**src/rtl/sipo_pkg.sv**
```systemverilog
`default_nettype none
// +----------------------------------------------------------------------------+
// | Module  : sipo_pkg                                                         |
// | Purpose : Shared types and helpers for the serial-in/parallel-out          |
// |           deserializer: assembly FSM state encoding and the count-width    |
// |           function.                                                        |
// | Ports   : none (package)                                                   |
// | Rev     : 1.0 - initial release                                            |
// +----------------------------------------------------------------------------+
package sipo_pkg;

  // Assembly FSM states: IDLE holds no partial bits, SHIFT holds 1..WIDTH-1.
  typedef enum logic {
    S_IDLE  = 1'b0,
    S_SHIFT = 1'b1
  } state_e;

  // Ceiling log2, evaluated at elaboration time for counter widths.
  function automatic int clog2(input int value);
    int r;
    int v;
    r = 0;
    v = value - 1;
    for (int i = 0; i < 32; i++) begin
      if (v > 0) begin
        r = r + 1;
        v = v >> 1;
      end
    end
    return r;
  endfunction

endpackage
`default_nettype wire

```
**src/rtl/sipo_bit_counter.sv**
```systemverilog
`default_nettype none
// +----------------------------------------------------------------------------+
// | Module  : sipo_bit_counter                                                 |
// | Purpose : Counts received bits of the word being assembled. Wraps from     |
// |           WIDTH-1 back to 0 when the final bit of a word arrives.          |
// | Ports   : clk, rst        - clock, synchronous active-high reset           |
// |           clr_i           - force count to 0 (highest priority)            |
// |           load_one_i      - force count to 1 (first bit of a new word)     |
// |           inc_i           - advance by one, wrapping at WIDTH-1            |
// |           count_o         - current count                                  |
// | Rev     : 1.0 - initial release                                            |
// +----------------------------------------------------------------------------+
module sipo_bit_counter
  import sipo_pkg::*;
#(
  parameter int WIDTH = 4,
  parameter int CW    = clog2(WIDTH + 1)
) (
  input  logic          clk,
  input  logic          rst,
  input  logic          clr_i,
  input  logic          load_one_i,
  input  logic          inc_i,
  output logic [CW-1:0] count_o
);

  localparam logic [CW-1:0] c_LAST = CW'(WIDTH - 1);
  localparam logic [CW-1:0] c_ONE  = CW'(1);

  logic [CW-1:0] count_q;
  logic [CW-1:0] count_d;

  always_comb begin
    count_d = count_q;
    if (clr_i) begin
      count_d = '0;
    end else if (load_one_i) begin
      count_d = c_ONE;
    end else if (inc_i) begin
      count_d = (count_q == c_LAST) ? '0 : count_q + c_ONE;
    end
  end

  always_ff @(posedge clk) begin
    if (rst) begin
      count_q <= '0;
    end else begin
      count_q <= count_d;
    end
  end

  assign count_o = count_q;

endmodule
`default_nettype wire

```
**src/rtl/sipo_deserializer.sv**
```systemverilog
`default_nettype none
// +----------------------------------------------------------------------------+
// | Module  : sipo_deserializer                                                |
// | Purpose : Collects serial bits into WIDTH-bit words and presents them on a |
// |           valid/ready interface. Flags dropped words (overrun) and allows  |
// |           frame resynchronisation.                                         |
// | Ports   : clk, rst        - clock, synchronous active-high reset           |
// |           serial_in       - data bit, used when bit_valid=1                |
// |           bit_valid       - serial_in carries a bit this cycle             |
// |           frame_start     - discard any partial word                       |
// |           parallel_out    - assembled word, stable while out_valid=1       |
// |           out_valid       - parallel_out holds an unconsumed word          |
// |           out_ready       - consumer accepts the word                      |
// |           busy            - a partial word is being assembled              |
// |           overrun         - sticky flag: a completed word was dropped      |
// |           overrun_clr     - clears overrun                                 |
// | Rev     : 1.0 - initial release                                            |
// +----------------------------------------------------------------------------+
module sipo_deserializer
  import sipo_pkg::*;
#(
  parameter int WIDTH     = 4,
  parameter int MSB_FIRST = 1
) (
  input  logic             clk,
  input  logic             rst,
  input  logic             serial_in,
  input  logic             bit_valid,
  input  logic             frame_start,
  output logic [WIDTH-1:0] parallel_out,
  output logic             out_valid,
  input  logic             out_ready,
  output logic             busy,
  output logic             overrun,
  input  logic             overrun_clr
);

  localparam int            CW     = clog2(WIDTH + 1);
  localparam logic [CW-1:0] c_LAST = CW'(WIDTH - 1);

  state_e           state_q, state_d;
  logic [WIDTH-1:0] sreg_q, sreg_d;
  logic [WIDTH-1:0] pout_q, pout_d;
  logic             valid_q, valid_d;
  logic             ovr_q, ovr_d;

  logic [CW-1:0]    w_count;
  logic [WIDTH-1:0] w_shifted;
  logic             w_last;
  logic             w_complete;
  logic             w_accept;
  logic             w_drop;

  // Shift direction decides where the first received bit ends up.
  generate
    if (MSB_FIRST != 0) begin : g_msb_first
      assign w_shifted = {sreg_q[WIDTH-2:0], serial_in};
    end else begin : g_lsb_first
      assign w_shifted = {serial_in, sreg_q[WIDTH-1:1]};
    end
  endgenerate

  sipo_bit_counter #(
    .WIDTH (WIDTH),
    .CW    (CW)
  ) u_bit_counter (
    .clk        (clk),
    .rst        (rst),
    .clr_i      (frame_start & ~bit_valid),
    .load_one_i (bit_valid & (frame_start | (state_q == S_IDLE))),
    .inc_i      (bit_valid & ~frame_start & (state_q == S_SHIFT)),
    .count_o    (w_count)
  );

  assign w_last     = (w_count == c_LAST);
  // frame_start overrides completion: the bit it carries starts a new word.
  assign w_complete = bit_valid & ~frame_start & (state_q == S_SHIFT) & w_last;
  // The output slot is free if empty or being emptied on this very edge.
  assign w_accept   = w_complete & (~valid_q | out_ready);
  assign w_drop     = w_complete & valid_q & ~out_ready;

  always_comb begin
    state_d = state_q;
    sreg_d  = sreg_q;
    pout_d  = pout_q;
    valid_d = valid_q;
    ovr_d   = ovr_q;

    if (frame_start) begin
      state_d = bit_valid ? S_SHIFT : S_IDLE;
    end else if (bit_valid) begin
      if (state_q == S_IDLE) begin
        state_d = S_SHIFT;
      end else begin
        state_d = w_last ? S_IDLE : S_SHIFT;
      end
    end

    // Stale bits left behind by a resync are pushed out before a word completes.
    if (bit_valid) begin
      sreg_d = w_shifted;
    end

    if (w_accept) begin
      pout_d  = w_shifted;
      valid_d = 1'b1;
    end else if (valid_q && out_ready) begin
      valid_d = 1'b0;
    end

    // A drop in the same cycle as a clear leaves the flag set.
    if (w_drop) begin
      ovr_d = 1'b1;
    end else if (overrun_clr) begin
      ovr_d = 1'b0;
    end
  end

  always_ff @(posedge clk) begin
    if (rst) begin
      state_q <= S_IDLE;
      sreg_q  <= '0;
      pout_q  <= '0;
      valid_q <= 1'b0;
      ovr_q   <= 1'b0;
    end else begin
      state_q <= state_d;
      sreg_q  <= sreg_d;
      pout_q  <= pout_d;
      valid_q <= valid_d;
      ovr_q   <= ovr_d;
    end
  end

  assign parallel_out = pout_q;
  assign out_valid    = valid_q;
  assign busy         = (state_q == S_SHIFT);
  assign overrun      = ovr_q;

endmodule
`default_nettype wire

```
**config.mk**
```make
export PLATFORM = ihp-sg13g2
export DESIGN_NAME = sipo_deserializer
export DESIGN_NICKNAME = d
export VERILOG_FILES = /design/src/rtl/sipo_pkg.sv /design/src/rtl/sipo_bit_counter.sv /design/src/rtl/sipo_deserializer.sv
export SDC_FILE = /design/constraint.sdc
export NUM_CORES = 1
export LEC_CHECK = 0
export BUFFER_PORTS_ARGS = -buffer_cell sg13g2_buf_2
export CAP_MARGIN = 25
export CORE_AREA = 18 18 81 84
export DETAILED_ROUTE_END_ITERATION = 10
export DIE_AREA = 0 0 99 102
export PLACE_DENSITY_LB_ADDON = 0.08
export SYNTH_ARGS = -nofsm -noshare
export SYNTH_HDL_FRONTEND = slang
export SYNTH_SLANG_ARGS = --single-unit
```
**constraint.sdc**
```tcl
create_clock -name clk -period 0.95 [get_ports clk]
set_clock_uncertainty 0.1 [all_clocks]
set_input_delay 0 -clock clk [delete_from_list [all_inputs] [get_ports clk]]
set_output_delay 0 -clock clk [all_outputs]
set_load 0.02 [all_outputs]
```
==> results of run 1 <==
==> cell type report <==
cell class	instances	area [um2]	share of cell area [%]
Clock buffer	3	27.2	1.76
Inverter	3	16.3	1.06
Multi-Input combinational cell	47	488	31.6
Sequential cell	13	639	41.4
Clock inverter	1	5.44	0.353
Tie cell	13	94.3	6.11
Timing Repair Buffer	28	274	17.7
==> through the flow <==
step                      area, um2  hold slack (ns)  cells  power (mW)  util, %
after floorplan                1270         -0.00284     78       0.798        -
after global placement         1410           0.0936     96       0.819     35.1
after detailed placement       1410           0.0981     96       0.820     35.1
after CTS                      1540           0.0299    107        1.01     38.3
after global routing           1540           0.0598    108        1.04     38.5
final                          1540           0.0502    108        1.00     38.5
==> sequential cells by signal (all words and copies together), names as in the netlist <==
register               count
overrun                    1
out_valid                  1
sreg_q                     3
u_bit_counter.count_o      3
busy                       1
parallel_out               4
==> worst min-delay path by stage <==
stage                start                        to
2_1_floorplan    bit_valid  u_bit_counter.count_o[0]
3_3_place_gp     serial_in                 sreg_q[0]
3_5_place_dp   overrun_clr                   overrun
4_1_cts        frame_start                      busy
5_1_grt        frame_start                   overrun
6_report       frame_start                   overrun
==> worst reg2reg max path, stage delays in order (launching register included) <==
cell and delay, ns:
dfrbpq_2 0.21, nand2b_2 0.08, nor4_2 0.15, buf_2 0.13
mux2_1 0.16
==> power breakdown <==
group	internal, mW	switching [mW]
Combinational	0.0362	0.0346
Sequential	0.742	0.00372
Clock	0.0669	0.116
==> repair_timing <==
item / in CTS / in global routing
pin swaps: 1 / 0
endpoints found under the setup margin: 4 / 4
setup buffers: 2 / 1
resized for setup: 0 / 0
hold endpoints to repair: 8 / 0
hold buffers: 5 / 0
==> cells in the final DEF (no fill, tap or decap) <==
cell | netlist | routed
buf_2 | 0 | 17
nor3_1 | 3 | 3
nand2b_1 | 4 | 4
mux2_1 | 5 | 5
nand2_2 | 1 | 1
nor2_1 | 4 | 4
buf_1 | 0 | 9
inv_1 | 3 | 4
dfrbpq_1 | 13 | 12
or3_2 | 1 | 1
dfrbpq_2 | 0 | 1
o21ai_1 | 1 | 1
nand3_1 | 1 | 1
nand2b_2 | 2 | 2
nand2_1 | 6 | 6
nor4_2 | 1 | 1
dlygate4sd3_1 | 0 | 5
and2_1 | 1 | 1
a21o_1 | 1 | 1
tiehi | 1 | 13
a21oi_1 | 7 | 7
nor2b_1 | 9 | 9
==> per-layer routing <==
| metal | global-route usage [%] | vias to the layer above | wire, um |
|---|---|---|---|
| Metal4 | 0 | 0 | 15 |
| Metal2 | 6.49 | 209 | 1010 |
| Metal1 | - | 296 | - |
| Metal3 | 4.83 | 4 | 874 |
| Metal5 | 0 | - | 0 |
==> cell families (layout without fill, tap and decap cells) <==
logic type      after synthesis  after routing  share of synthesized area (%)
other cells                   1             13                          0.616
buf+inv                       5             35                           3.85
flops                        13             13                           54.1
mux                           5              5                           7.70
simple gates                 33             33                           26.5
compound gates                9              9                           7.24
==> summary.md, run 1 <==
| Metric | Value |
|---|---|
| Leakage Power | `between 150 and 200 nW` |
| Tcrit/Tclk final | `between 90 and 100%` |
| Syn avg cell area | `17.8 um2` |
| CP endpoint | `parallel_out[3]` |
| Cell Area, Synth | `0.00118 mm2` |
| Hold path cells | `4` |
| Cell chain of the critical path | `nand2b_2 -> nor4_2 -> buf_2 -> mux2_1` |
| Max-capacitance violation count | `0` |
| Post-synth top area share | `between 50% and 60%` |
| Stages on the worst setup path | `4` |
| R2r endpoint | `parallel_out[3]` |
| CP bufs+invs | `1` |
| I/O pin cnt | `14` |
| WL/cell | `approximately 18 um` |
| Maximum VDD drop | `~2.3 mV` |
| Num CTS Buffers | `3` |
| Pre-CTS WS | `about 0.010 ns` |
| #FFs+latches synth | `13` |
| Reg2Reg Setup Slack | `about 0.012 ns` |
| FILL cells | `around 260` |
| Max-fanout violation count | `0` |
| Worst Max-Slew Pin Slew | `approximately 0.13 ns` |
| Pre-antenna DRT Iters | `4` |
| RSZ-0062 raised after global routing | `yes` |
| Initial antenna violation count | `0` |
| GP Congestion | `between 0.4 and 0.5` |
| Final Slew Violations | `0` |
| Final worst path period need | `~0.94 ns` |
| Primary FF master, synth | `dfrbpq_1` |
| I/O Buffers | `13` |
| Setup TNS Final | `0 ns` |
| Final setup vio count | `0` |
| Hold Path Class | `in -> reg` |
| Fin nets | `116` |
| Synthesized instance count | `66` |
| Hold Fails Final Rpt | `0` |
| Core region area | `approximately 0.004 mm2` |
| Number of global-route vias before repair | `523` |
| Worst path required time | `approximately 0.9 ns` |
| Share of layout cells above drive strength 1 | `between 20% and 30%` |
| CP top delay family | `simple AND/OR/NAND/NOR gates` |
| Final wirelength | `around 1.9 mm` |
| PnR worst setup slack | `roughly 0.012 ns` |
| CP endpoint kind | `register` |
| Area grow syn2layout | `31.1%` |
| Reg-to-Reg Start | `busy` |
| Starting Density | `29.4%` |
| Synth area leader | `dfrbpq_1` |
| Skew-Pair Late Insertion Delay | `~0.17 ns` |
| PD cells | `roughly 650 mW/mm2` |
| Critical path class | `reg -> reg` |
| DIE HEIGHT | `roughly 100 um` |
| Max_slew headroom | `a little over nine tenths` |
| Clock sink count | `13` |
| Largest net degree at the start of global routing | `9` |
| Setup crit start | `busy` |
| Reg2reg path depth | `4` |
| Seq/Total Area, Yosys | `~54%` |
| 1st-iter DRT viols | `10` |
| Drt drc | `0` |
| CTS tree | `built` |
| Startpoint Class | `register` |
| Die footprint | `0.0101 mm2` |
| CTS root buffer | `buf_2` |
| Area contributors post-synth | `dfrbpq_1 54%, mux2_1 7.7%, nor2b_1 6.9%` |
| Row cnt | `17` |
| Top-count cell post-synth | `dfrbpq_1` |
| First-pass GRT wire length | `approximately 3 mm` |
| Slowest-stage cell, CP | `dfrbpq_2` |
| Detail Route Antenna Nets | `0` |
| Status | `complete, no violations` |
| Critical Path Fanout Max | `5` |
| Worst Path Arrival | `~0.9 ns` |
| DR vias/cell | `4.71` |
| List of most frequent post-synthesis cells | `13 x dfrbpq_1, 9 x nor2b_1, 7 x a21oi_1` |
| Total GRT Usage | `under 10%` |
| YS warnings | `1` |
| CTS Buffer Depth | `2` |
| Total congestion overflow | `0` |
| Yosys cell types | `19` |
| Placed wire-length estimate | `about 1.5 mm` |
| ANT cells | `0` |
| Chip Width | `approximately 99 um` |
| Vias | `about 500` |
| Tap cells | `0` |
| Clk slew on worst S/H paths | `0.08 ns` |
| CP max stage delay | `approximately 0.21 ns` |
| H-tree lvl count | `1` |
| Fmax achieved | `approximately 1.1 GHz` |
(Power assumes the default switching activity.)
==> run 2: changes to the inputs <==
--- a/config.mk
+++ b/config.mk
@@ -8,6 +8,7 @@
 export BUFFER_PORTS_ARGS = -buffer_cell sg13g2_buf_2
 export CAP_MARGIN = 25
 export CORE_AREA = 18 18 81 84
+export CTS_CLUSTER_SIZE = 8
 export DETAILED_ROUTE_END_ITERATION = 10
 export DIE_AREA = 0 0 99 102
 export PLACE_DENSITY_LB_ADDON = 0.08
==> constraint.sdc (replaced) <==
create_clock -name clk -period 1 [get_ports clk]
set_clock_uncertainty 0.1 [all_clocks]
set_input_delay 0 -clock clk [delete_from_list [all_inputs] [get_ports clk]]
set_output_delay 0 -clock clk [all_outputs]
set_load 0.02 [all_outputs]
==> run 2 against run 1 <==
  * Critical endpoint is now sreg_q[0]
  * Via count increased by 1.4%
  * Largest power group unchanged
  * Setup slack improved by 0.026 ns
  * Register-to-register slack improved by 0.04 ns
  * Critical path type is now in -> reg
  * Core utilization decreased by 0.091 points
==> summary.md, run 2 (synthesis results as in run 1) <==
| Metric | Value |
|---|---|
| Status | `complete, no violations` |
| Max-fanout violation count | `0 (unchanged)` |
| CP endpoint kind | `register` |
| CP endpoint | `sreg_q[0]` |
| Pre-antenna DRT Iters | `2 (-2)` |
| Worst Path Arrival | `0.93 ns (+0.03 ns)` |
| Final Slew Violations | `0 (unchanged)` |
| Share of layout cells above drive strength 1 | `22.6% (+1.3 points)` |
| Total congestion overflow | `0 (unchanged)` |
| Most common library cell in the layout ignoring fill and taps | `buf_2` |
| Setup crit start | `rst` |
| Fin nets | `114 (-1.7%)` |
| Tap cells | `0 (unchanged)` |
| Hold Path Class | `in -> reg` |
| Row cnt | `17 (unchanged)` |
| Cell chain of the critical path | `dlygate4sd3_1 -> buf_2 -> a21oi_1 -> dlygate4sd3_1` |
| DIE HEIGHT | `102 um (unchanged)` |
| Setup TNS Final | `0 ns (unchanged)` |
| R2r endpoint | `sreg_q[0]` |
| Drt drc | `0 (unchanged)` |
| Post-DP Area | `0.00139 mm2 (-1.3%)` |
| Slowest-stage cell, CP | `dlygate4sd3_1` |
| Max_slew headroom | `94.7% (about the same)` |
| CTS tree | `built` |
| Placed wire-length estimate | `1.48 mm (-0.84%)` |
| CP max stage delay | `0.37 ns (+0.16 ns)` |
| Hold path cells | `4 (unchanged)` |
| Maximum VDD drop | `2.08 mV (-9.3%)` |
| ANT cells | `0 (unchanged)` |
| Number of global-route vias before repair | `583 (+11%)` |
| Fmax achieved | `1.04 GHz` |
| CTS root buffer | `buf_2` |
| Skew-Pair Late Insertion Delay | `0.18 ns (about the same)` |
| Tcrit/Tclk final | `a little over nine tenths` |
| CTS Buffer Depth | `2 (unchanged)` |
| FILL cells | `271 (+2.7%)` |
| Critical Path Fanout Max | `8 (+3)` |
| I/O pin cnt | `14 (unchanged)` |
| Num CTS Buffers | `3 (unchanged)` |
| I/O Buffers | `13 (unchanged)` |
| 1st-iter DRT viols | `21 (+11)` |
| Max-capacitance violation count | `0 (unchanged)` |
| Fin util | `38.4% (-0.091 points)` |
| Total GRT Usage | `2.92% (+0.13 points)` |
| RSZ-0062 raised after global routing | `yes` |
| Hold Fails Final Rpt | `0 (unchanged)` |
| WL/cell | `18.3 um (+4.4%)` |
| Final wirelength | `1.94 mm (+2.4%)` |
| Max reg flops | `4 (unchanged)` |
| Startpoint Class | `primary input` |
| Design area | `0.00154 mm2 (-0.23%)` |
| Largest net degree at the start of global routing | `9 (unchanged)` |
| Critical path class | `in -> reg` |
| Vias | `516 (+1.4%)` |
| Reg2reg path depth | `3 (-1)` |
| DR vias/cell | `4.87 (+3.3%)` |
| Die footprint | `0.0101 mm2 (unchanged)` |
| Chip Width | `99 um (unchanged)` |
| Power Total | `956 uW (-4.4%)` |
| Reg2Reg Setup Slack | `0.05 ns (+0.04 ns)` |
| Detail Route Antenna Nets | `0 (unchanged)` |
| Final setup vio count | `0 (unchanged)` |
| Initial antenna violation count | `0 (unchanged)` |
| Most frequent cells in the layout | `17 x buf_2, 13 x tiehi, 11 x dfrbpq_1` |
| Clk slew on worst S/H paths | `0.08 ns (about the same)` |
| Core region area | `0.00401 mm2 (unchanged)` |
| GP Congestion | `0.451 (+3.6%)` |
| Clock sink count | `13 (unchanged)` |
| Hold Slack | `0.0401 ns (-0.0101 ns)` |
| CP most frequent cell | `dlygate4sd3_1` |
| Worst Max-Slew Pin Slew | `0.134 ns (-0.000527 ns)` |
| First-pass GRT wire length | `3.20 mm (+6.5%)` |
| Leakage Power | `158 nW (about the same)` |
| Final worst path period need | `roughly 0.96 ns` |
| Area grow syn2layout | `30.8%` |
| Reg-to-Reg Start | `sreg_q[0]` |
| Worst path required time | `0.97 ns (+0.05 ns)` |
| H-tree lvl count | `1 (unchanged)` |
| Starting Density | `29.4% (unchanged)` |
| PD cells | `620 mW/mm2 (-4.2%)` |
-- run 2: changes by cell type in the layout (fill, tap and decap cells not counted), sizes merged --
cell         before  now
buf              26   23
dlygate4sd3       5    6
-- run 2: metal layers --
| layer | vias to the layer above | wire, um | global-route usage, % |
|---|---|---|---|
| Metal1 | 294 | - | - |
| Metal2 | 220 | 975 | 6.54 |
| Metal3 | 2 | 956 | 5.24 |
| Metal4 | 0 | 10 | 0 |
| Metal5 | - | 0 | 0 |
-- run 2: what timing repair did --
action	CTS	global route
pin swaps	1	0
endpoints found under the hold margin	8	0
setup buffers	1	1
hold buffers	6	0
setup endpoints to repair	4	4
gates resized for setup	0	2
-- run 2: area by class of cell --
cell class | count | area [um2] | area share, %
Timing Repair Buffer | 26 | 269 | 17.4
Inverter | 3 | 16.3 | 1.06
Clock buffer | 3 | 27.2 | 1.77
Tie cell | 13 | 94.3 | 6.12
Multi-Input combinational cell | 47 | 488 | 31.7
Sequential cell | 13 | 640 | 41.6
Clock inverter | 1 | 5.44 | 0.353
-- run 2: worst max-delay path, delay by kind of cell --
family                 cells  cell delay (ns)
buffers and inverters      3             0.85
AOI/OAI and AO/OA          1             0.07
-- run 2: report_power, final --
part	switching, mW	internal, mW
combinational	0.0304	0.0346
clock	0.116	0.0637
sequential	0.00530	0.706
-- run 2: how the worst min path moves through the flow --
stage,end,slack (ns),from
3_5_place_dp,overrun,0.09,overrun_clr
2_1_floorplan,u_bit_counter.count_o[0],-0.003,bit_valid
6_report,busy,0.04,frame_start
5_1_grt,busy,0.05,frame_start
3_3_place_gp,sreg_q[0],0.09,serial_in
4_1_cts,busy,0.04,frame_start
-- run 2: stage by stage --
step	worst slack [ns]	instances
2_1_floorplan	0.0364	78
3_3_place_gp	0.0214	94
3_5_place_dp	0.0119	94
4_1_cts	0.0420	105
5_1_grt	-0.00109	106
6_report	0.0375	106
==> run 3: changes to the inputs <==
--- a/config.mk
+++ b/config.mk
@@ -5,6 +5,7 @@
 export SDC_FILE = /design/constraint.sdc
 export NUM_CORES = 1
 export LEC_CHECK = 0
+export ABC_AREA = 1
 export BUFFER_PORTS_ARGS = -buffer_cell sg13g2_buf_2
 export CAP_MARGIN = 25
 export CORE_AREA = 18 18 81 84
==> run 3 against run 2 <==
  * Area after synthesis fell by 6.3%
  * Sequential share of layout area rose by 2.0 points
  * Sequential power barely moved
  * Global-route usage barely moved
  * Total power fell by 1.1%
  * Register-to-register slack improved by 0.05 ns
  * Setup slack improved by 0.060 ns
  * First-iteration DRC count rose by 33%
  * Design area fell by 5.2%
  * Routed wire length fell by 6.0%
  * Synthesized cell count rose by 1.5%
==> summary.md, run 3 <==
| Metric | Value |
|---|---|
| Startpoint Class | `register` |
| Total GRT Usage | `2.91% (-0.010 points)` |
| Fin nets | `113 (-0.88%)` |
| Setup TNS Final | `0 ns (unchanged)` |
| Post-synth top area share | `57.7% (+3.6 points)` |
| Syn avg cell area | `16.5 um2 (-7.7%)` |
| Seq/Total Area, Yosys | `57.7% (+3.6 points)` |
| Post-DP Area | `0.00132 mm2 (-5.0%)` |
| Worst Max-Slew Pin Slew | `0.183 ns (+0.0491 ns)` |
| #FFs+latches synth | `13 (unchanged)` |
| First-pass GRT wire length | `3.12 mm (-2.5%)` |
| RSZ-0062 raised after global routing | `no` |
| Skew-Pair Late Insertion Delay | `0.17 ns (about the same)` |
| Core region area | `0.00401 mm2 (unchanged)` |
| Final setup vio count | `0 (unchanged)` |
| Num CTS Buffers | `3 (unchanged)` |
| DIE HEIGHT | `102 um (unchanged)` |
| Max reg flops | `4 (unchanged)` |
| WL Metal2 | `932 um (-4.4%)` |
| Final Slew Violations | `0 (unchanged)` |
| Setup crit start | `busy` |
| Synthesized instance count | `67 (+1.5%)` |
| List of most frequent post-synthesis cells | `13 x dfrbpq_1, 8 x inv_1, 7 x a21oi_1, 7 x nand2b_1, 7 x nand3_1` |
| Final Non-Filler Cells | `105 (-0.94%)` |
| Top-count cell post-synth | `dfrbpq_1` |
| Max-capacitance violation count | `0 (unchanged)` |
| Placed wire-length estimate | `1.43 mm (-3.7%)` |
| Placed cells | `94 (unchanged)` |
| Leakage Power | `163 nW (+3.4%)` |
| PD cells | `647 mW/mm2 (+4.3%)` |
| CTS root buffer | `buf_2` |
| Design area | `0.00146 mm2 (-5.2%)` |
| Number of global-route vias before repair | `509 (-13%)` |
| Drt drc | `0 (unchanged)` |
| Fin util | `36.4% (-2.0 points)` |
| Hold Fails Final Rpt | `0 (unchanged)` |
| FILL cells | `274 (+1.1%)` |
| Share of layout cells above drive strength 1 | `22.9% (+0.22 points)` |
| CTS tree | `built` |
| Max_slew headroom | `92.7% (-2.0 points)` |
| Hold Slack | `0.0358 ns (-0.00431 ns)` |
| Area contributors post-synth | `dfrbpq_1 58%, a21oi_1 5.8%, nand2b_1 5.8%` |
| Cell Area, Synth | `0.00110 mm2 (-6.3%)` |
| Clock sink count | `13 (unchanged)` |
| Chip Width | `99 um (unchanged)` |
| Tap cells | `0 (unchanged)` |
| Detail Route Antenna Nets | `0 (unchanged)` |
| DR vias/cell | `4.59 (-5.7%)` |
| Largest net degree at the start of global routing | `9 (unchanged)` |
| Reg-to-Reg Start | `busy` |
| Primary FF master, synth | `dfrbpq_1` |
| Pre-CTS WS | `0.0585 ns (+0.0466 ns)` |
| CP endpoint kind | `register` |
| Row cnt | `17 (unchanged)` |
| Max-fanout violation count | `0 (unchanged)` |
| 1st-iter DRT viols | `28 (+33%)` |
| Starting Density | `27.5% (-1.9 points)` |
| WL/cell | `17.4 um (-5.1%)` |
| I/O pin cnt | `14 (unchanged)` |
| PnR worst setup slack | `0.0977 ns (+0.0601 ns)` |
| Final worst path period need | `0.902 ns (-0.0601 ns)` |
| Fmax achieved | `1.11 GHz (+6.7%)` |
| Power Total | `945 uW (-1.1%)` |
| GP Congestion | `0.456 (+1.1%)` |
| Hold path start | `frame_start` |
| Hold Path Class | `in -> reg` |
| Worst Path Arrival | `0.87 ns (-0.06 ns)` |
| YS warnings | `1 (unchanged)` |
| H-tree lvl count | `1 (unchanged)` |
| Maximum VDD drop | `2.07 mV (-0.29%)` |
| Die footprint | `0.0101 mm2 (unchanged)` |
| Vias | `482 (-6.6%)` |
| Area grow syn2layout | `32.4%` |
| Worst path required time | `0.97 ns (about the same)` |
| Yosys cell types | `17 (-2)` |
| Initial antenna violation count | `0 (unchanged)` |
| ANT cells | `0 (unchanged)` |
| Most frequent cells in the layout | `17 x buf_2, 13 x dfrbpq_1, 13 x tiehi` |
| Critical Path Fanout Max | `6 (-2)` |
| Total congestion overflow | `0 (unchanged)` |
| Status | `complete, no violations` |
| Pre-antenna DRT Iters | `4 (+2)` |
| Critical path class | `reg -> reg` |
| Most common library cell in the layout ignoring fill and taps | `buf_2` |
| Metal3 wire len | `895 um (-6.4%)` |
| Tcrit/Tclk final | `90.2% (-6.0 points)` |
| Final wirelength | `1.83 mm (-6.0%)` |
| CTS Buffer Depth | `2 (unchanged)` |
| Clk slew on worst S/H paths | `0.07 ns (about the same)` |
| I/O Buffers | `13 (unchanged)` |
| Synth area leader | `dfrbpq_1` |
| Metal4 wire len | `0 um (-100%)` |
-- run 3: kinds of logic (layout without fill, tap and decap cells) --
kind of cell	after synthesis	after routing	share of synthesized area, %
AND/OR/NAND/NOR	32	32	26.5
flip-flops	13	13	57.7
AO/OA/AOI/OAI	11	11	9.38
buffers and inverters	10	36	5.76
other	1	13	0.658
-- run 3: layout make-up --
class / count / area, um2 / share of cell area [%]
clock buffer: 3 / 27.2 / 1.86
inverter: 9 / 54.4 / 3.73
timing repair buffer: 23 / 247 / 16.9
clock inverter: 1 / 5.44 / 0.373
sequential: 13 / 637 / 43.6
tie: 13 / 94.3 / 6.46
multi-input combinational: 43 / 396 / 27.1
-- run 3: path summary, 6_finish.rpt --
check	endpoint	slack, ns	depth (start not counted)
worst min register to register	u_bit_counter.count_o[2]	0.20	2
worst max register to register	parallel_out[2]	0.1	6
worst max-delay path	parallel_out[2]	0.1	6
worst min-delay path	u_bit_counter.count_o[2]	0.04	5
-- run 3: report_power, final --
part | switching [mW] | internal (mW) | total (mW)
Clock | 0.105 | 0.0634 | 0.168
Combinational | 0.0317 | 0.0322 | 0.0639
Sequential | 0.00413 | 0.709 | 0.713
-- run 3: what timing repair did --
action,4_1_cts,5_1_grt
resized for setup,0,1
setup buffers,0,1
hold endpoints to repair,8,0
endpoints found under the setup margin,0,5
hold buffers,6,0
-- run 3: per-layer routing --
| metal | vias to the layer above | GRT usage, % | share of wire [%] |
|---|---|---|---|
| Metal1 | 285 | - | - |
| Metal4 | 0 | 0 | 0 |
| Metal2 | 197 | 6.68 | 51 |
| Metal3 | 0 | 5.09 | 49 |
| Metal5 | - | 0 | 0 |
-- run 3: critical path: stages, from the launching register on --
cell,delay [ns]
dfrbpq_1,0.20
nand3_1,0.12
nor2_2,0.10
buf_2,0.11
nand3_1,0.08
nand2_1,0.06
nor2b_2,0.03
